Note: the PDK is modified. The flow below ran on ASAP7 with modified .lib files, in which the cells' delays, pin capacitances and power were randomly rescaled. The results are therefore not those of the original ASAP7. The other PDK files (.lef, .gds, wire RC) are unchanged.

<file path="config.mk">
export PLATFORM = asap7
export DESIGN_NAME = bayer_remosaic_flat
export DESIGN_NICKNAME = d
export VERILOG_FILES = /design/src/rtl/video_pkg.sv /design/src/rtl/bayer_remosaic_if.sv /design/src/rtl/rgb565_expand.sv /design/src/rtl/bayer_remosaic.sv /design/src/flat_wrapper.sv
export SDC_FILE = /design/constraint.sdc
export NUM_CORES = 1
export LEC_CHECK = 0
export BC_NLDM_LIB_FILES = /design/modified/asap7sc7p5t_AO_RVT_FF_nldm_211120.lib /design/modified/asap7sc7p5t_INVBUF_RVT_FF_nldm_220122.lib /design/modified/asap7sc7p5t_OA_RVT_FF_nldm_211120.lib /design/modified/asap7sc7p5t_SIMPLE_RVT_FF_nldm_211120.lib /design/modified/asap7sc7p5t_SEQ_RVT_FF_nldm_220123.lib
export BUFFER_PORTS_ARGS = -buffer_cell BUFx2_ASAP7_75t_R
export CAP_MARGIN = 40
export CORE_MARGIN = 1
export CORE_UTILIZATION = 56
export CORNER = BC
export DETAILED_ROUTE_END_ITERATION = 6
export PLACE_DENSITY = 0.79
export SLEW_MARGIN = 0
export SYNTH_ARGS = -nofsm -noshare
export SYNTH_HDL_FRONTEND = slang
export SYNTH_SLANG_ARGS = --single-unit
</file>
<file path="constraint.sdc">
# times in ps, capacitances in fF
create_clock -name clk -period 300 [get_ports clk]
set_input_delay 45 -clock clk [delete_from_list [all_inputs] [get_ports clk]]
set_output_delay 45 -clock clk [all_outputs]
set_load 2 [all_outputs]
</file>
<file path="src/rtl/video_pkg.sv">
// Shared video types and helpers: Bayer CFA phases, RGB565 field positions,
// remosaic FSM states and the dither LFSR step function.
package video_pkg;

    typedef enum logic [1:0] {
        PH_GR = 2'd0,
        PH_R  = 2'd1,
        PH_B  = 2'd2,
        PH_GB = 2'd3
    } bayer_phase_t;

    typedef enum logic [1:0] {
        IDLE   = 2'd0,
        ACTIVE = 2'd1,
        DONE   = 2'd2
    } remosaic_state_t;

    localparam int RGB_R_MSB = 15;
    localparam int RGB_R_LSB = 11;
    localparam int RGB_G_MSB = 10;
    localparam int RGB_G_LSB = 5;
    localparam int RGB_B_MSB = 4;
    localparam int RGB_B_LSB = 0;

    localparam logic [15:0] LFSR_SEED = 16'hACE1;
    localparam logic [15:0] LFSR_TAPS = 16'hB400;

    // Right-shifting Galois LFSR: the bit shifted out folds the taps back in.
    function automatic logic [15:0] lfsr_step(input logic [15:0] s);
        return {1'b0, s[15:1]} ^ (s[0] ? LFSR_TAPS : 16'h0000);
    endfunction

endpackage

</file>
<file path="src/rtl/bayer_remosaic_if.sv">
// Pixel stream bundle for bayer_remosaic: RGB565 input side and raw Bayer output side.
interface bayer_remosaic_if;
    logic        sof_in;
    logic [15:0] pixel_in_data;
    logic        pixel_in_valid;
    logic [9:0]  pixel_out_data;
    logic        pixel_out_valid;
    logic        sof_out;
    logic        eol_out;
    logic        eof_out;
    logic        frame_err;

    modport master (
        output sof_in, pixel_in_data, pixel_in_valid,
        input  pixel_out_data, pixel_out_valid, sof_out, eol_out, eof_out, frame_err
    );

    modport slave (
        input  sof_in, pixel_in_data, pixel_in_valid,
        output pixel_out_data, pixel_out_valid, sof_out, eol_out, eof_out, frame_err
    );
endinterface

</file>
<file path="src/rtl/rgb565_expand.sv">
// Combinational RGB565 -> 10-bit Bayer sample for one CFA phase; the low bits are
// either replicated from the MSBs or taken from dither_i when DITHER is set.
module rgb565_expand
    import video_pkg::*;
#(
    parameter bit DITHER = 1'b0
) (
    input  logic [15:0]  rgb_i,
    input  bayer_phase_t phase_i,
    input  logic [4:0]   dither_i,
    output logic [9:0]   sample_o
);

    logic [4:0] r5_s;
    logic [5:0] g6_s;
    logic [4:0] b5_s;

    // Select the colour for this phase and fill the low bits.
    always_comb begin
        r5_s = rgb_i[RGB_R_MSB:RGB_R_LSB];
        g6_s = rgb_i[RGB_G_MSB:RGB_G_LSB];
        b5_s = rgb_i[RGB_B_MSB:RGB_B_LSB];
        case (phase_i)
            PH_R:    sample_o = {r5_s, (DITHER ? dither_i : r5_s)};
            PH_B:    sample_o = {b5_s, (DITHER ? dither_i : b5_s)};
            default: sample_o = {g6_s, (DITHER ? dither_i[3:0] : g6_s[5:2])};
        endcase
    end

endmodule

</file>
<file path="src/rtl/bayer_remosaic.sv">
// RGB565 -> 10-bit raw Bayer remosaic with frame tracking and a 2-stage pipe.
// Optional LFSR dither of the low bits is enabled by defining BAYER_REMOSAIC_DITHER_EN.
module bayer_remosaic
    import video_pkg::*;
#(
    parameter int          LINE_LENGTH = 2304,
    parameter int          NUM_LINES   = 1536,
    parameter logic [1:0]  FIRST_PHASE = 2'd0
) (
    input  logic            clk,
    input  logic            reset_n,
    bayer_remosaic_if.slave bus
);

    localparam int XW = $clog2(LINE_LENGTH);
    localparam int YW = $clog2(NUM_LINES);

    remosaic_state_t state_q, state_d;
    logic [XW-1:0]   x_q, x_d, cur_x_s;
    logic [YW-1:0]   y_q, y_d, cur_y_s;
    logic            acc_sof_s, acc_s, eol_s, eof_s;
    bayer_phase_t    phase_s;
    logic [9:0]      sample_s;
    logic [4:0]      dither_s;

    logic            s1_valid_q, s1_valid_d, s1_sof_q, s1_sof_d;
    logic            s1_eol_q, s1_eol_d, s1_eof_q, s1_eof_d;
    logic [9:0]      s1_data_q, s1_data_d;
    logic            out_valid_q, out_sof_q, out_eol_q, out_eof_q, err_q, err_d;
    logic [9:0]      out_data_q;

`ifdef BAYER_REMOSAIC_DITHER_EN
    localparam bit DITHER_ON = 1'b1;
    logic [15:0] lfsr_q, lfsr_d, lfsr_cur_s;

    // A start of frame reseeds first so every frame sees the same dither sequence.
    always_comb begin
        lfsr_cur_s = acc_sof_s ? LFSR_SEED : lfsr_q;
        if (bus.pixel_in_valid) begin
            lfsr_d = lfsr_step(lfsr_cur_s);
        end else begin
            lfsr_d = lfsr_q;
        end
        dither_s = lfsr_cur_s[4:0];
    end

    // Dither LFSR state.
    always_ff @(posedge clk or negedge reset_n) begin
        if (!reset_n) begin
            lfsr_q <= LFSR_SEED;
        end else begin
            lfsr_q <= lfsr_d;
        end
    end
`else
    localparam bit DITHER_ON = 1'b0;
    assign dither_s = 5'd0;
`endif

    // Pixel acceptance and the position this pixel occupies in the frame.
    always_comb begin
        acc_sof_s = bus.pixel_in_valid & bus.sof_in;
        acc_s     = bus.pixel_in_valid & (bus.sof_in | (state_q == ACTIVE));
        cur_x_s   = acc_sof_s ? {XW{1'b0}} : x_q;
        cur_y_s   = acc_sof_s ? {YW{1'b0}} : y_q;
        eol_s     = (cur_x_s == XW'(LINE_LENGTH - 1));
        eof_s     = eol_s & (cur_y_s == YW'(NUM_LINES - 1));
        phase_s   = bayer_phase_t'(FIRST_PHASE ^ {cur_y_s[0], cur_x_s[0]});
    end

    rgb565_expand #(.DITHER(DITHER_ON)) u_expand (
        .rgb_i    (bus.pixel_in_data),
        .phase_i  (phase_s),
        .dither_i (dither_s),
        .sample_o (sample_s)
    );

    // Next state, counters, error pulse and stage-1 contents.
    always_comb begin
        state_d = state_q;
        x_d     = x_q;
        y_d     = y_q;
        case (state_q)
            IDLE, DONE: begin
                if (acc_sof_s) state_d = eof_s ? DONE : ACTIVE;
                else           state_d = state_q;
            end
            ACTIVE: begin
                if (acc_s && eof_s) state_d = DONE;
                else                state_d = ACTIVE;
            end
            default: state_d = IDLE;
        endcase
        if (acc_s) begin
            if (eol_s) begin
                x_d = {XW{1'b0}};
                y_d = eof_s ? {YW{1'b0}} : (cur_y_s + YW'(1));
            end else begin
                x_d = cur_x_s + XW'(1);
                y_d = cur_y_s;
            end
        end else begin
            x_d = x_q;
            y_d = y_q;
        end
        // Restart over a live frame, or a pixel arriving outside any frame.
        err_d = (acc_sof_s & (state_q == ACTIVE))
              | (bus.pixel_in_valid & ~bus.sof_in & (state_q != ACTIVE));
        s1_valid_d = acc_s;
        s1_data_d  = acc_s ? sample_s : 10'd0;
        s1_sof_d   = acc_sof_s;
        s1_eol_d   = acc_s & eol_s;
        s1_eof_d   = acc_s & eof_s;
    end

    // State, counters and both pipeline stages.
    always_ff @(posedge clk or negedge reset_n) begin
        if (!reset_n) begin
            state_q     <= IDLE;
            x_q         <= {XW{1'b0}};
            y_q         <= {YW{1'b0}};
            s1_valid_q  <= 1'b0;
            s1_data_q   <= 10'd0;
            s1_sof_q    <= 1'b0;
            s1_eol_q    <= 1'b0;
            s1_eof_q    <= 1'b0;
            out_valid_q <= 1'b0;
            out_data_q  <= 10'd0;
            out_sof_q   <= 1'b0;
            out_eol_q   <= 1'b0;
            out_eof_q   <= 1'b0;
            err_q       <= 1'b0;
        end else begin
            state_q     <= state_d;
            x_q         <= x_d;
            y_q         <= y_d;
            s1_valid_q  <= s1_valid_d;
            s1_data_q   <= s1_data_d;
            s1_sof_q    <= s1_sof_d;
            s1_eol_q    <= s1_eol_d;
            s1_eof_q    <= s1_eof_d;
            out_valid_q <= s1_valid_q;
            out_data_q  <= s1_data_q;
            out_sof_q   <= s1_sof_q;
            out_eol_q   <= s1_eol_q;
            out_eof_q   <= s1_eof_q;
            err_q       <= err_d;
        end
    end

    assign bus.pixel_out_valid = out_valid_q;
    assign bus.pixel_out_data  = out_data_q;
    assign bus.sof_out         = out_sof_q;
    assign bus.eol_out         = out_eol_q;
    assign bus.eof_out         = out_eof_q;
    assign bus.frame_err       = err_q;

endmodule

</file>
<file path="src/flat_wrapper.sv">
// flat-port wrapper written by rule: the top's interface ports become plain ports
module bayer_remosaic_flat import video_pkg::*;
#(
    parameter int          LINE_LENGTH = 2304,
    parameter int          NUM_LINES   = 1536,
    parameter logic [1:0]  FIRST_PHASE = 2'd0
)
  (clk, reset_n, bus_sof_in, bus_pixel_in_data, bus_pixel_in_valid, bus_pixel_out_data, bus_pixel_out_valid, bus_sof_out, bus_eol_out, bus_eof_out, bus_frame_err);
  bayer_remosaic_if bus_i ();
  input  logic clk;
  input  logic reset_n;
  input wire logic [$bits(bus_i.sof_in)-1:0] bus_sof_in;
  input wire logic [$bits(bus_i.pixel_in_data)-1:0] bus_pixel_in_data;
  input wire logic [$bits(bus_i.pixel_in_valid)-1:0] bus_pixel_in_valid;
  output wire logic [$bits(bus_i.pixel_out_data)-1:0] bus_pixel_out_data;
  output wire logic [$bits(bus_i.pixel_out_valid)-1:0] bus_pixel_out_valid;
  output wire logic [$bits(bus_i.sof_out)-1:0] bus_sof_out;
  output wire logic [$bits(bus_i.eol_out)-1:0] bus_eol_out;
  output wire logic [$bits(bus_i.eof_out)-1:0] bus_eof_out;
  output wire logic [$bits(bus_i.frame_err)-1:0] bus_frame_err;
  assign bus_i.sof_in = bus_sof_in;
  assign bus_i.pixel_in_data = bus_pixel_in_data;
  assign bus_i.pixel_in_valid = bus_pixel_in_valid;
  assign bus_pixel_out_data = bus_i.pixel_out_data;
  assign bus_pixel_out_valid = bus_i.pixel_out_valid;
  assign bus_sof_out = bus_i.sof_out;
  assign bus_eol_out = bus_i.eol_out;
  assign bus_eof_out = bus_i.eof_out;
  assign bus_frame_err = bus_i.frame_err;
  bayer_remosaic #(.LINE_LENGTH(LINE_LENGTH), .NUM_LINES(NUM_LINES), .FIRST_PHASE(FIRST_PHASE)) u_core (.clk(clk), .reset_n(reset_n), .bus(bus_i));
endmodule
</file>
<file path="asap7_excerpts/config.mk">
# From asap7/config.mk (excerpt)
# A value set with ?= is a default, which the design's own settings replace.
export DONT_USE_CELLS          = *x1p*_ASAP7* *xp*_ASAP7*
export DONT_USE_CELLS          += SDF* ICG*
export MIN_ROUTING_LAYER       ?= M2
export MIN_CLK_ROUTING_LAYER   ?= M4
export MAX_ROUTING_LAYER       ?= M7
</file>
<file path="asap7_excerpts/tech.lef">
# From asap7/lef/asap7_tech_1x_201209.lef (excerpt)
LAYER M1
  TYPE ROUTING ;
  DIRECTION VERTICAL ;
  PITCH 0.036 ;
  WIDTH 0.018 ;
END M1
LAYER M2
  TYPE ROUTING ;
  DIRECTION HORIZONTAL ;
  WIDTH 0.018 ;
  PITCH 0.045 0.036 ;
END M2
LAYER M3
  TYPE ROUTING ;
  DIRECTION VERTICAL ;
  PITCH 0.036 ;
  WIDTH 0.018 ;
END M3
LAYER M4
  TYPE ROUTING ;
  DIRECTION HORIZONTAL ;
  PITCH 0.048 ;
  WIDTH 0.024 ;
END M4
LAYER M5
  TYPE ROUTING ;
  DIRECTION VERTICAL ;
  PITCH 0.048 ;
  WIDTH 0.024 ;
END M5
LAYER M6
  TYPE ROUTING ;
  DIRECTION HORIZONTAL ;
  PITCH 0.064 ;
  WIDTH 0.032 ;
END M6
LAYER M7
  TYPE ROUTING ;
  DIRECTION VERTICAL ;
  PITCH 0.064 ;
  WIDTH 0.032 ;
  TYPE ROUTING ;
  DIRECTION VERTICAL ;
END M7
# From asap7/lef/asap7sc7p5t_28_R_1x_220121a.lef (excerpt)
SITE asap7sc7p5t
  CLASS CORE ;
  SIZE 0.054 BY 0.270 ;
END asap7sc7p5t
</file>
<file path="asap7_excerpts/setRC.tcl">
# From asap7/setRC.tcl (excerpt)
# Resistance in kohm and capacitance in fF, per um of wire. Final timing uses extracted values instead.
set_layer_rc -layer M2 -resistance 4.62311E-02 -capacitance 1.84542E-01
set_layer_rc -layer M3 -resistance 3.63251E-02 -capacitance 1.53955E-01
set_layer_rc -layer M4 -resistance 2.03083E-02 -capacitance 1.89434E-01
set_layer_rc -layer M5 -resistance 1.93005E-02 -capacitance 1.71593E-01
set_layer_rc -layer M6 -resistance 1.18619E-02 -capacitance 1.76146E-01
set_layer_rc -layer M7 -resistance 1.25311E-02 -capacitance 1.47030E-01
set_wire_rc -signal -resistance 3.23151E-02 -capacitance 1.73323E-01
set_wire_rc -clock -resistance 5.13971E-02 -capacitance 1.44549E-01
</file>
<file path="asap7_excerpts/modified/cells.lib">
/* modified .lib (not the original values) */
/* An excerpt, not the whole library; the values are the modified ones that the flow read. Cells:
   for some kinds of gate, the type with the most total area after synthesis (run 1). It also covers
   part of the worst setup path after layout (run 1). Delay tables are given for some arcs of that
   path, cut to the rows and columns near its slews and loads. The other tables are samples, cut to
   their first index points. Units and nominal conditions, the same in each file, are given once.
   Other cells, attributes and tables are omitted. */
/* /design/modified/asap7sc7p5t_AO_RVT_FF_nldm_211120.lib (modified) */
library (asap7sc7p5t_AO_RVT_FF_nldm_211120) {
  delay_model : table_lookup;
  capacitive_load_unit (1,ff);
  leakage_power_unit : "1pW";
  time_unit : "1ps";
  voltage_unit : "1V";
  nom_voltage : 0.77;
  lu_table_template (delay_template_7x7_x1) {
    variable_1 : input_net_transition;
    variable_2 : total_output_net_capacitance;
  }
  cell (AO21x1_ASAP7_75t_R) {
    area : 0.08748;
    leakage_power () {
      value : 69.7128;
    }
    pin (Y) {
      direction : output;
      function : "(A1 * A2) + (B)";
      timing () {
        related_pin : "A2";
        timing_sense : positive_unate;
        timing_type : combinational;
        cell_rise (delay_template_7x7_x1) {
          index_1 ("10, 20, 40");
          index_2 ("2.88, 5.76");
          values ( \
            "16.6924, 23.0846", \
            "18.5636, 24.912", \
            "20.8438, 27.3479" \
          );
        }
      }
    }
    pin (A1) {
      direction : input;
      capacitance : 0.595208;
      rise_capacitance : 0.595208;
      fall_capacitance : 0.587133;
    }
    pin (A2) {
      direction : input;
      capacitance : 0.608806;
      rise_capacitance : 0.608806;
      fall_capacitance : 0.608641;
    }
    pin (B) {
      direction : input;
      capacitance : 0.609084;
      rise_capacitance : 0.601745;
      fall_capacitance : 0.609084;
    }
  }
}
/* /design/modified/asap7sc7p5t_INVBUF_RVT_FF_nldm_220122.lib (modified) */
library (asap7sc7p5t_INVBUF_RVT_FF_nldm_211120) {
  lu_table_template (delay_template_7x7_x1) {
    variable_1 : input_net_transition;
    variable_2 : total_output_net_capacitance;
  }
  power_lut_template (power_template_7x7_x1) {
    variable_1 : input_transition_time;
    variable_2 : total_output_net_capacitance;
  }
  cell (BUFx2_ASAP7_75t_R) {
    area : 0.0729;
    leakage_power () {
      value : 65.2339;
    }
    pin (Y) {
      direction : output;
      function : "A";
      timing () {
        related_pin : "A";
        timing_sense : positive_unate;
        timing_type : combinational;
        cell_rise (delay_template_7x7_x1) {
          index_1 ("5, 10, 20");
          index_2 ("1.44, 2.88, 5.76");
          values ( \
            "10.2664, 12.1166, 15.3975", \
            "11.5, 13.3455, 16.6284", \
            "13.6862, 15.5202, 18.7947" \
          );
        }
      }
    }
    pin (A) {
      direction : input;
      capacitance : 0.715532;
      rise_capacitance : 0.715532;
      fall_capacitance : 0.715115;
    }
  }
  cell (INVx1_ASAP7_75t_R) {
    area : 0.04374;
    leakage_power () {
      value : 22.5052;
    }
    pin (Y) {
      direction : output;
      function : "!A";
      timing () {
        related_pin : "A";
        timing_sense : negative_unate;
        timing_type : combinational;
        cell_rise (delay_template_7x7_x1) {
          index_1 ("10, 20, 40");
          index_2 ("2.88, 5.76, 11.52, 23.04");
          values ( \
            "10.4482, 16.7559, 29.2737, 54.2664", \
            "13.3417, 19.6527, 32.1307, 57.0652", \
            "17.7958, 25.4051, 38.081, 63.1151" \
          );
        }
      }
      internal_power () {
        related_pin : "A";
        rise_power (power_template_7x7_x1) {
          index_1 ("5, 10, 20");
          index_2 ("0.72, 1.44");
          values ( \
            "0.160797, 0.165606", \
            "0.15482, 0.157715", \
            "0.156908, 0.158039" \
          );
        }
      }
    }
    pin (A) {
      direction : input;
      capacitance : 0.875156;
      rise_capacitance : 0.875108;
      fall_capacitance : 0.875156;
    }
  }
}
/* /design/modified/asap7sc7p5t_OA_RVT_FF_nldm_211120.lib (modified) */
library (asap7sc7p5t_OA_RVT_FF_nldm_211120) {
  lu_table_template (delay_template_7x7_x1) {
    variable_1 : input_net_transition;
    variable_2 : total_output_net_capacitance;
  }
  cell (OA21x2_ASAP7_75t_R) {
    area : 0.10206;
    leakage_power () {
      value : 127.864;
    }
    pin (Y) {
      direction : output;
      function : "(A1 * B) + (A2 * B)";
      timing () {
        related_pin : "A1";
        timing_sense : positive_unate;
        timing_type : combinational;
        cell_rise (delay_template_7x7_x1) {
          index_1 ("5, 10, 20");
          index_2 ("1.44, 2.88, 5.76");
          values ( \
            "11.8351, 13.75, 17.03", \
            "12.941, 14.8563, 18.1338", \
            "15.0612, 16.9568, 20.2276" \
          );
        }
      }
    }
    pin (A1) {
      direction : input;
      capacitance : 0.525603;
      rise_capacitance : 0.518602;
      fall_capacitance : 0.525603;
    }
    pin (A2) {
      direction : input;
      capacitance : 0.551216;
      rise_capacitance : 0.551216;
      fall_capacitance : 0.551158;
    }
    pin (B) {
      direction : input;
      capacitance : 0.540873;
      rise_capacitance : 0.540873;
      fall_capacitance : 0.534864;
    }
  }
}
/* /design/modified/asap7sc7p5t_SIMPLE_RVT_FF_nldm_211120.lib (modified) */
library (asap7sc7p5t_SIMPLE_RVT_FF_nldm_250407) {
  lu_table_template (delay_template_7x7) {
    variable_1 : input_net_transition;
    variable_2 : total_output_net_capacitance;
  }
  power_lut_template (power_template_7x7) {
    variable_1 : input_transition_time;
    variable_2 : total_output_net_capacitance;
  }
  cell (AND2x2_ASAP7_75t_R) {
    area : 0.08748;
    cell_leakage_power : 63.9726;
    leakage_power () {
      value : 63.9726;
    }
    pin (Y) {
      direction : output;
      function : "(A * B)";
      internal_power () {
        related_pin : "B";
        rise_power (power_template_7x7) {
          index_1 ("5, 10, 20");
          index_2 ("1.44, 2.88, 5.76");
          values ( \
            "0.381133, 0.39386, 0.406111", \
            "0.37537, 0.386495, 0.399984", \
            "0.368117, 0.374998, 0.389448" \
          );
        }
      }
    }
    pin (A) {
      direction : input;
      capacitance : 0.667322;
      rise_capacitance : 0.667322;
      fall_capacitance : 0.653998;
    }
    pin (B) {
      direction : input;
      capacitance : 0.680873;
      rise_capacitance : 0.679844;
      fall_capacitance : 0.680873;
    }
  }
  cell (AND5x1_ASAP7_75t_R) {
    area : 0.11664;
    pin (Y) {
      direction : output;
      function : "(A * B * C * D * E)";
      timing () {
        related_pin : "B";
        timing_sense : positive_unate;
        timing_type : combinational;
        cell_rise (delay_template_7x7) {
          index_1 ("20, 40, 80");
          index_2 ("5.76, 11.52");
          values ( \
            "42.1677, 57.6241", \
            "45.7173, 61.2386", \
            "50.592, 66.3815" \
          );
        }
      }
    }
    pin (A) {
      direction : input;
      capacitance : 0.667622;
      rise_capacitance : 0.665419;
      fall_capacitance : 0.667622;
    }
    pin (B) {
      direction : input;
      capacitance : 0.614826;
      rise_capacitance : 0.614826;
      fall_capacitance : 0.602871;
    }
    pin (C) {
      direction : input;
      capacitance : 0.613159;
      rise_capacitance : 0.613159;
      fall_capacitance : 0.600139;
    }
    pin (D) {
      direction : input;
      capacitance : 0.612779;
      rise_capacitance : 0.612779;
      fall_capacitance : 0.599045;
    }
    pin (E) {
      direction : input;
      capacitance : 0.661278;
      rise_capacitance : 0.661278;
      fall_capacitance : 0.646518;
    }
  }
  cell (NAND2x1_ASAP7_75t_R) {
    area : 0.08748;
    cell_leakage_power : 64.2601;
    leakage_power () {
      value : 64.2601;
    }
    pin (Y) {
      direction : output;
      function : "(!A) + (!B)";
      timing () {
        related_pin : "B";
        timing_sense : negative_unate;
        timing_type : combinational;
        cell_fall (delay_template_7x7) {
          index_1 ("10, 20, 40");
          index_2 ("2.88, 5.76");
          values ( \
            "8.41046, 12.8553", \
            "10.5061, 15.1812", \
            "13.2168, 19.2801" \
          );
        }
      }
    }
    pin (A) {
      direction : input;
      capacitance : 1.18688;
      rise_capacitance : 1.18688;
      fall_capacitance : 1.14984;
    }
    pin (B) {
      direction : input;
      capacitance : 1.1886;
      rise_capacitance : 1.18683;
      fall_capacitance : 1.1886;
    }
  }
  cell (NOR2x1_ASAP7_75t_R) {
    area : 0.08748;
    cell_leakage_power : 35.7809;
    leakage_power () {
      value : 35.7809;
    }
    pin (Y) {
      direction : output;
      function : "(!A * !B)";
      timing () {
        related_pin : "A";
        timing_sense : negative_unate;
        timing_type : combinational;
        cell_rise (delay_template_7x7) {
          index_1 ("5, 10, 20");
          index_2 ("0.72, 1.44, 2.88");
          values ( \
            "4.1873, 5.35312, 7.6333", \
            "4.93943, 6.14246, 8.43404", \
            "5.90842, 7.34275, 9.88908" \
          );
        }
      }
    }
    pin (A) {
      direction : input;
      capacitance : 1.06765;
      rise_capacitance : 1.0317;
      fall_capacitance : 1.06765;
    }
    pin (B) {
      direction : input;
      capacitance : 1.08211;
      rise_capacitance : 1.08211;
      fall_capacitance : 1.08019;
    }
  }
  cell (OR3x1_ASAP7_75t_R) {
    area : 0.08748;
    cell_leakage_power : 99.0171;
    leakage_power () {
      value : 99.0171;
    }
    pin (Y) {
      direction : output;
      function : "(A) + (B) + (C)";
      timing () {
        related_pin : "A";
        timing_sense : positive_unate;
        timing_type : combinational;
        cell_rise (delay_template_7x7) {
          index_1 ("5, 10, 20");
          index_2 ("0.72, 1.44, 2.88");
          values ( \
            "7.38929, 8.92891, 11.8147", \
            "8.43023, 9.9718, 12.8631", \
            "9.85206, 11.4158, 14.3468" \
          );
        }
      }
    }
    pin (A) {
      direction : input;
      capacitance : 0.712528;
      rise_capacitance : 0.712528;
      fall_capacitance : 0.711189;
    }
    pin (B) {
      direction : input;
      capacitance : 0.668374;
      rise_capacitance : 0.655591;
      fall_capacitance : 0.668374;
    }
    pin (C) {
      direction : input;
      capacitance : 0.704432;
      rise_capacitance : 0.690148;
      fall_capacitance : 0.704432;
    }
  }
  cell (TIEHIx1_ASAP7_75t_R) {
    area : 0.04374;
    cell_leakage_power : 1.08971;
    leakage_power () {
      value : 1.08971;
    }
    pin (H) {
      direction : output;
      function : "1";
    }
  }
  cell (XNOR2x2_ASAP7_75t_R) {
    area : 0.16038;
    cell_leakage_power : 125.036;
    leakage_power () {
      value : 125.036;
    }
    pin (Y) {
      direction : output;
      function : "(A * B) + (!A * !B)";
      timing () {
        related_pin : "B";
        timing_sense : non_unate;
        timing_type : combinational;
        cell_rise (delay_template_7x7) {
          index_1 ("10, 20");
          index_2 ("1.44, 2.88");
          values ( \
            "13.0488, 14.4085", \
            "14.6294, 15.9882" \
          );
        }
      }
    }
    pin (A) {
      direction : input;
      capacitance : 1.39609;
      rise_capacitance : 1.38782;
      fall_capacitance : 1.39609;
    }
    pin (B) {
      direction : input;
      capacitance : 1.3085;
      rise_capacitance : 1.3085;
      fall_capacitance : 1.1845;
    }
  }
}
/* /design/modified/asap7sc7p5t_SEQ_RVT_FF_nldm_220123.lib (modified) */
library (asap7sc7p5t_SEQ_RVT_FF_nldm_220123) {
  lu_table_template (delay_template_7x7) {
    variable_1 : input_net_transition;
    variable_2 : total_output_net_capacitance;
  }
  power_lut_template (passive_power_template_7x1) {
    variable_1 : input_transition_time;
  }
  cell (DFFASRHQNx1_ASAP7_75t_R) {
    area : 0.37908;
    leakage_power () {
      value : 196.391;
    }
    pin (QN) {
      direction : output;
      function : "IQN";
      timing () {
        related_pin : "CLK";
        timing_sense : non_unate;
        timing_type : rising_edge;
        cell_fall (delay_template_7x7) {
          index_1 ("10, 20, 40");
          index_2 ("2.88, 5.76, 11.52");
          values ( \
            "46.3627, 55.6079, 70.5217", \
            "49.0551, 58.3008, 73.212", \
            "53.0272, 62.2804, 77.2007" \
          );
        }
      }
    }
    pin (CLK) {
      direction : input;
      capacitance : 0.483026;
      rise_capacitance : 0.483026;
      fall_capacitance : 0.48284;
      internal_power () {
        when : "(!D * !RESETN * !SETN * !QN)";
        rise_power (passive_power_template_7x1) {
          index_1 ("5, 10, 20");
          values ( \
            "0.217425, 0.214279, 0.211232" \
          );
        }
      }
    }
    pin (D) {
      direction : input;
      capacitance : 0.598492;
      rise_capacitance : 0.598492;
      fall_capacitance : 0.595691;
    }
    pin (RESETN) {
      direction : input;
      capacitance : 0.770793;
      rise_capacitance : 0.770793;
      fall_capacitance : 0.768291;
    }
    pin (SETN) {
      direction : input;
      capacitance : 1.11788;
      rise_capacitance : 1.11563;
      fall_capacitance : 1.11788;
    }
    ff (IQN,IQNN) {
      clear : "!SETN";
      clocked_on : "CLK";
      next_state : "!D";
      preset : "!RESETN";
    }
  }
}
</file>
(results with the modified .lib)
== The excerpt's cells in the synthesized netlist (run 1) ==
Cells by type
  DFFASRHQNx1: count 54, area of all instances 20.470 sq um
  INVx1: count 44, area of all instances 1.925 sq um
  AND2x2: count 21, area of all instances 1.837 sq um
  AO21x1: count 17, area of all instances 1.487 sq um
  OA21x2: count 13, area of all instances 1.327 sq um
  XNOR2x2: count 7, area of all instances 1.123 sq um
  OR3x1: count 12, area of all instances 1.050 sq um
  BUFx2: count 9, area of all instances 0.656 sq um
  NOR2x1: count 6, area of all instances 0.525 sq um
  NAND2x1: count 3, area of all instances 0.262 sq um
  AND5x1: count 1, area of all instances 0.117 sq um
  TIEHIx1: count 1, area of all instances 0.044 sq um
  types not in the excerpt (20): count 60, area of all instances 7.188 sq um
  all cells: count 248, area of all instances 38.010 sq um

== Worst setup path after layout (run 1), arc by arc ==
Loads are pin plus wire capacitance. Wire resistance can move a delay away from a plain table lookup.
Start of the path
  kind: reg-to-reg
  launch clock arrival: 34.1 ps
Arc by arc
  DFFASRHQNx1: arc CLK to QN, edge in and out rise to fall, wire delay to the input 0.0 ps, slew at the input 27.4 ps, load capacitance 3.81 fF, cell delay 53.1 ps
  INVx1: arc A to Y, edge in and out fall to rise, wire delay to the input 0.8 ps, slew at the input 31.8 ps, load capacitance 3.35 fF, cell delay 17.0 ps
  AO21x1: arc A2 to Y, edge in and out rise to rise, wire delay to the input 0.1 ps, slew at the input 22.6 ps, load capacitance 5.35 fF, cell delay 23.7 ps
  NAND2x1: arc B to Y, edge in and out rise to fall, wire delay to the input 1.2 ps, slew at the input 30.6 ps, load capacitance 3.13 fF, cell delay 12.3 ps
  INVx1: arc A to Y, edge in and out fall to rise, wire delay to the input 0.3 ps, slew at the input 17.4 ps, load capacitance 13.49 fF, cell delay 35.0 ps
  AND5x1: arc B to Y, edge in and out rise to rise, wire delay to the input 0.9 ps, slew at the input 71.1 ps, load capacitance 1.88 fF, cell delay 38.8 ps
  XNOR2x2: arc B to Y, edge in and out rise to rise, wire delay to the input 0.4 ps, slew at the input 19.1 ps, load capacitance 0.69 fF, cell delay 13.8 ps
At the end point
  arrival time: 231.6 ps
  data required time: 322.8 ps
  slack: 91.2 ps

(results with the modified .lib)
==> out/summary.txt, run 1 <==
placed instance area: 43.7 sq um
final hold vios: 0
largest family of logic cells by synthesized area: simple AND/OR/NAND/NOR gates
Vias: 2403
Yosys top cell by area: DFFASRHQNx1
Starting Density: 0.572
ratio of cells with drive above 1 in the final layout: 0.307
Startpoint Class: flop
setup bufs post-CTS: 0
Max VDD drop: 2.30 mV
Crit Path Class: reg2reg
f_max: 4.79 GHz
setup TNS: 0 ps
Port Buffers: 34
CTS Buf Count: 5
ranking of synthesized cells by area: DFFASRHQNx1 (54%), INVx1 (5.1%), AND2x2 (4.8%)
first-pass GRT wire length: 970 um
P_leak: 17.3 nW
Tot Pwr: 0.000364 W
clock-pin slew on the worst setup and hold paths: 27 ps
max cap viols: 0
Compound-Gate Fraction of Synth Area: 0.144
CTS Sinks: 54
Tcrit/Tclk final: 0.696
Worst Tran Pin Value: 151 ps
worst clock skew: 3.69 ps
drt pass-1 iters: 3
Final Instance Area: 44.2 sq um
hold-fix buffers at CTS: 0
RSZ-0062 raised after global routing: no
pwr/cell area: 8230 nW/um^2
DR iter-0 viols: 51
Ys Warns: 1
Gate Count Post-Synth: 248
vias in the first global route: 2258
ANT cells: 0
routed wire length: 581 um
height of the die: 10.2 um
I/O pin count: 35
clock tree buffer depth: 2
Slew headroom: 0.527
# setup viols final: 0
area grow syn2layout: 16.4%
H-tree levels: 2
gr ovfl total: 0
Crit. End Element: flop
final hold slack: 23.0 ps
status: finished, final reports clean
worst path required time: 323 ps
CTS tree: done
WP data arrival: 232 ps
Post-DP HPWL: 432 um
Mapped Area: 38.0 sq um
Netlist cell types: 32
DR WL M3: 318 um
sequential area share after synthesis: 0.539
antenna viol nets, final: 0
FF+latch count, synth: 54
Post-CTS Resized: 0
Root Driver: BUFx2
largest net degree at the start of global routing: 55
Adder-Cell Fraction of Synth Area: 0
core area: 66.5 sq um
post-DR vias/cell: 6.13
min-delay worst type: in2async
WL M4: 45 um
Final GP Congestion: 0.527
WL M2: 195 um
most frequent cells in the layout: DFFASRHQNx1 (54), TIEHIx1 (54), INVx1 (44)
Avg Inst Size Synth: 0.153 sq um
Die Width: 10.2 um
final core occ: 0.665
share of the synthesized area in the top cell type: 0.539
Die Area: 105 sq um
post-DR wirelength/cell: 1.48 um
minimum clock period: 209 ps
post-synthesis simple-gate area fraction: 0.190
Cell Rows: 30
total track usage: 0.0734
xor/xnor cell area share of the yosys netlist: 0.0506
max-slew violations: 0
worst skew pair latency: 35 ps
Layout Nets: 351
DRC Markers: 0
CP Max Fanout: 18
## final timing paths
path / slack, ps / startpoint / cells after the start / to
max in group asynchronous: 238 / reset_n / 1 / u_core.y_q[9]
max reg2reg: 91 / u_core.state_q[0] / 6 / u_core.y_q[8]
min reg2reg: 27 / u_core.s1_data_q[8] / 1 / u_core.bus.pixel_out_data[8]
max: 91 / u_core.state_q[0] / 6 / u_core.y_q[8]
min: 23 / reset_n / 1 / u_core.y_q[3]
min in group clk: 27 / u_core.s1_data_q[8] / 1 / u_core.bus.pixel_out_data[8]
## synth_stat cells
master,instances
INVx2,1
XNOR2x2,7
OAI21x1,6
NOR3x1,2
OR3x1,12
NAND2x1,3
DFFASRHQNx1,54
AO32x1,2
AO32x2,1
OA211x2,4
AND5x1,1
NOR2x1,6
BUFx2,9
OR5x1,4
AO211x2,1
NAND2x2,1
AO21x1,17
AND3x1,6
INVx1,44
OR2x2,4
BUFx3,1
OR4x1,5
AO22x1,6
BUFx6f,1
AND5x2,1
XOR2x2,5
AND3x2,1
AND4x1,7
TIEHIx1,1
AND2x2,21
AOI21x1,1
OA21x2,13
## registers in the layout, summed over array words and instances (netlist names), 2 cells and up
signal                     cells
u_core.x_q                    12
u_core.y_q                    11
u_core.bus.pixel_out_data     10
u_core.s1_data_q              10
u_core.state_q                 2
## where the power goes
| group | internal [W] | total [W] | leakage (nW) | switching, W |
|---|---|---|---|---|
| registers | 0.000137 | 0.000155 | 5.87 | 0.0000187 |
| logic | 0.0000457 | 0.000103 | 11.2 | 0.0000569 |
| clock network | 0.0000217 | 0.000106 | 0.252 | 0.0000842 |
| total | 0.000204 | 0.000364 | 17.3 | 0.000160 |
## through the flow
stage	worst slack [ps]	cells
2_1_floorplan	121	301
3_3_place_gp	77.6	384
3_5_place_dp	75.5	384
4_1_cts	94.4	392
5_1_grt	87.1	392
6_report	91.2	392
## worst max-delay path: stages, from the launching register on
cell	delay, ps
DFFASRHQNx1	53
INVx1	17
AO21x1	24
NAND2x1	12
INVx1	35
AND5x1	39
XNOR2x2	14
## area by class of cell
| type | count | area (sq um) |
|---|---|---|
| timing repair buffer | 34 | 2.48 |
| clock inverter | 2 | 0.131 |
| tie | 54 | 2.36 |
| fill | 332 | 22.2 |
| sequential | 54 | 20.5 |
| clock buffer | 6 | 0.437 |
| multi-input combinational | 137 | 14.6 |
| tap | 60 | 1.75 |
| inverter | 45 | 1.98 |
## cells by family (layout without fill, tap and decap cells)
| group | after synthesis | in the layout |
|---|---|---|
| and+or+nand+nor | 74 | 74 |
| buffers and inverters | 56 | 87 |
| DFF | 54 | 54 |
| AOI/OAI and AO/OA | 51 | 51 |
| xor gates and xnor gates | 12 | 12 |
| other | 1 | 54 |
## routing by layer
| layer | track usage | share of wire |
|---|---|---|
| M2 | 0.142 | 0.34 |
| M3 | 0.166 | 0.55 |
| M4 | 0.0208 | 0.077 |
| M5 | 0.0267 | 0.040 |
| M6 | 0 | 0 |
| M7 | 0 | 0 |
No activity file was read; power rests on OpenSTA's default activity.
==> inputs of run 2 (changes only) <==
--- a/config.mk
+++ b/config.mk
@@ -9,10 +9,10 @@
 export BUFFER_PORTS_ARGS = -buffer_cell BUFx2_ASAP7_75t_R
 export CAP_MARGIN = 40
 export CORE_MARGIN = 1
-export CORE_UTILIZATION = 56
+export CORE_UTILIZATION = 53
 export CORNER = BC
 export DETAILED_ROUTE_END_ITERATION = 6
-export PLACE_DENSITY = 0.79
+export PLACE_DENSITY = 0.78
 export SLEW_MARGIN = 0
 export SYNTH_ARGS = -nofsm -noshare
 export SYNTH_HDL_FRONTEND = slang
==> constraint.sdc (replaced) <==
# times in ps, capacitances in fF
create_clock -name clk -period 185 [get_ports clk]
set_input_delay 27.75 -clock clk [delete_from_list [all_inputs] [get_ports clk]]
set_output_delay 27.75 -clock clk [all_outputs]
set_load 2 [all_outputs]
(results with the modified .lib)
==> run 2 against run 1 <==
Compared with the run above: critical path depth decreased by 1; sequential power up 57%; setup slack got worse by 86 ps; cell count is 4.8% higher; die area grew 4.5%; cell area up 4.3%; non-clock buffer count rose by 17; sequential cell count unchanged; worst hold slack got worse by 19 ps; critical path type unchanged.
==> out/summary.txt, run 2 (synthesized netlist as in run 1, its figures left out) <==
Worst Tran Pin Value: 163 ps (+11.2 ps)
max cap viols: 0 (unchanged)
DR WL M3: 340 um (+6.9%)
Layout Nets: 368 (+4.8%)
worst clock skew: 4.47 ps (+0.782 ps)
post-DR wirelength/cell: 1.51 um (+1.9%)
Final GP Congestion: 0.519 (-1.3%)
height of the die: 10.5 um (+2.2%)
max FFs per register: 12 (unchanged)
final core occ: 0.654 (-0.0111)
status: finished, final reports clean
fin worst setup slack: 5.05 ps (-86.1 ps)
Root Driver: BUFx2
# setup viols final: 0 (unchanged)
post-DR vias/cell: 6.00 (-2.2%)
GR Util M3: 0.164 (-0.00248)
Largest regs: u_core.x_q x12, u_core.y_q x11
DR iter-0 viols: 30 (-41%)
pwr/cell area: 14100 nW/um^2 (+71%)
CTS Buf Count: 5 (unchanged)
Crit. End Element: flop
Vias: 2465 (+2.6%)
gr ovfl total: 0 (unchanged)
WP data arrival: 203 ps (-28 ps)
largest net degree at the start of global routing: 55 (unchanged)
vias in the first global route: 2344 (+3.8%)
CP Max Fanout: 4 (-14)
reg2reg end: u_core.state_q[1]
first-pass GRT wire length: 1.02 mm (+4.9%)
H-tree levels: 2 (unchanged)
Biggest register: u_core.x_q
area grow syn2layout: 21.4%
reg2reg path depth: 5 (-1)
Cell Rows: 31 (+3.3%)
ratio of cells with drive above 1 in the final layout: 0.344 (+0.0366)
minimum clock period: 180 ps (-28.9 ps)
total track usage: 0.0718 (-0.00159)
core area: 70.5 sq um (+6.1%)
DRC Markers: 0 (unchanged)
antenna viol nets, final: 0 (unchanged)
RSZ-0062 raised after global routing: no
FF-to-FF setup slack: 5 ps (-86 ps)
M2 usage: 0.138 (-0.00443)
I/O pin count: 35 (unchanged)
most frequent cells in the layout: DFFASRHQNx1 (54), TIEHIx1 (54), INVx1 (44)
CTS Sinks: 54 (unchanged)
drt pass-1 iters: 3 (unchanged)
WL M2: 197 um (+1.0%)
hold-fix buffers at CTS: 0 (unchanged)
worst path required time: 208 ps (-114 ps)
min-delay worst type: in2async
clock tree buffer depth: 2 (unchanged)
Die Area: 110 sq um (+4.5%)
Startpoint Class: flop
WL M4: 57 um (+27%)
P_leak: 19.0 nW (+9.6%)
Crit. Startpoint: u_core.x_q[11]
Tcrit/Tclk final: 0.973 (+0.277)
worst skew pair latency: 36 ps (about the same)
Die Width: 10.5 um (+2.2%)
Slew headroom: 0.492 (-0.0351)
Port Buffers: 34 (unchanged)
dpl ws: 4.32 ps (-71.1 ps)
Post-DP HPWL: 494 um (+14%)
crit path to: u_core.state_q[1]
R2R Path Start: u_core.x_q[11]
Max VDD drop: 5.69 mV (+150%)
f_max: 5.56 GHz (+16%)
routed wire length: 621 um (+6.9%)
max-slew violations: 0 (unchanged)
final hold vios: 0 (unchanged)
Crit Path Class: reg2reg
Starting Density: 0.539 (-0.0326)
setup TNS: 0 ps (unchanged)
ANT cells: 0 (unchanged)
M4 GRT Util: 0.0202 (-0.000628)
clock-pin slew on the worst setup and hold paths: 30 ps (+2 ps)
GRT busiest layer: M3
CTS tree: done
## run 2: cell count changes in the layout (fill, tap and decap cells not counted)
cell	previous run	this run
BUFx16f	0	1
BUFx3	0	16
AND4x1	7	6
AND4x2	0	1
BUFx6f	0	1
BUFx2	40	39
INVx2	2	1
INVx4	0	1
## run 2: worst min-delay path by stage
| stage | startpoint | endpoint | slack [ps] | cells after the start |
|---|---|---|---|---|
| final | reset_n | u_core.bus.eof_out | 4 | 1 |
| after global routing | reset_n | u_core.bus.eof_out | 7 | 1 |
| after CTS | bus_pixel_in_data[6] | u_core.s1_data_q[5] | 11 | 3 |
| after detailed placement | u_core.s1_data_q[1] | u_core.bus.pixel_out_data[1] | 30 | 1 |
| after global placement | u_core.s1_data_q[0] | u_core.bus.pixel_out_data[0] | 29 | 1 |
| after floorplan | reset_n | u_core.bus.eof_out | 12 | 0 |
## run 2: where the power goes
group          internal [W]  leakage (nW)  total (W)  switching (W)
Sequential         0.000222          5.87   0.000244      0.0000224
Combinational     0.0000870          12.6   0.000194       0.000107
Clock             0.0000660         0.486   0.000211       0.000145
Total              0.000375          19.0   0.000649       0.000274
## run 2: what timing repair did
| item | CTS | global route |
|---|---|---|
| setup buffers | 0 | 1 |
| resized for setup | 0 | 1 |
| endpoints found under the setup margin | 0 | 2 |
| endpoints found under the hold margin | 0 | 0 |
## run 2: area by class of cell
| class | count | area [sq um] |
|---|---|---|
| tap | 62 | 1.81 |
| clock inverter | 2 | 0.160 |
| fill | 379 | 24.4 |
| tie | 54 | 2.36 |
| inverter | 45 | 1.98 |
| multi-input combinational | 137 | 14.6 |
| sequential | 54 | 20.5 |
| clock buffer | 6 | 0.685 |
| timing repair buffer | 51 | 4.02 |
## run 2: critical path, stage by stage (launching register included)
cell and delay [ps]:
DFFASRHQNx1 53, INVx1 17, AND5x2 29, AND4x2 30
AND4x1 21, AO32x2 17
## run 2: through the flow
step	std cells	total power, W	hold slack [ps]	instance area, sq um
6_report	411	0.000649	3.73	46.1
5_1_grt	411	0.000675	7.32	46.1
4_1_cts	410	0.000654	10.8	46.0
3_5_place_dp	402	0.000445	29.6	45.2
3_3_place_gp	402	0.000442	29.4	45.2
2_1_floorplan	301	0.000386	11.5	40.3
## run 2: metal layers
layer | up-vias | part of all wire
M4 | 26 | 0.092
M6 | 0 | 0
M2 | 1339 | 0.32
M7 | - | 0
M1 | 963 | -
M5 | 0 | 0.042
M3 | 137 | 0.55
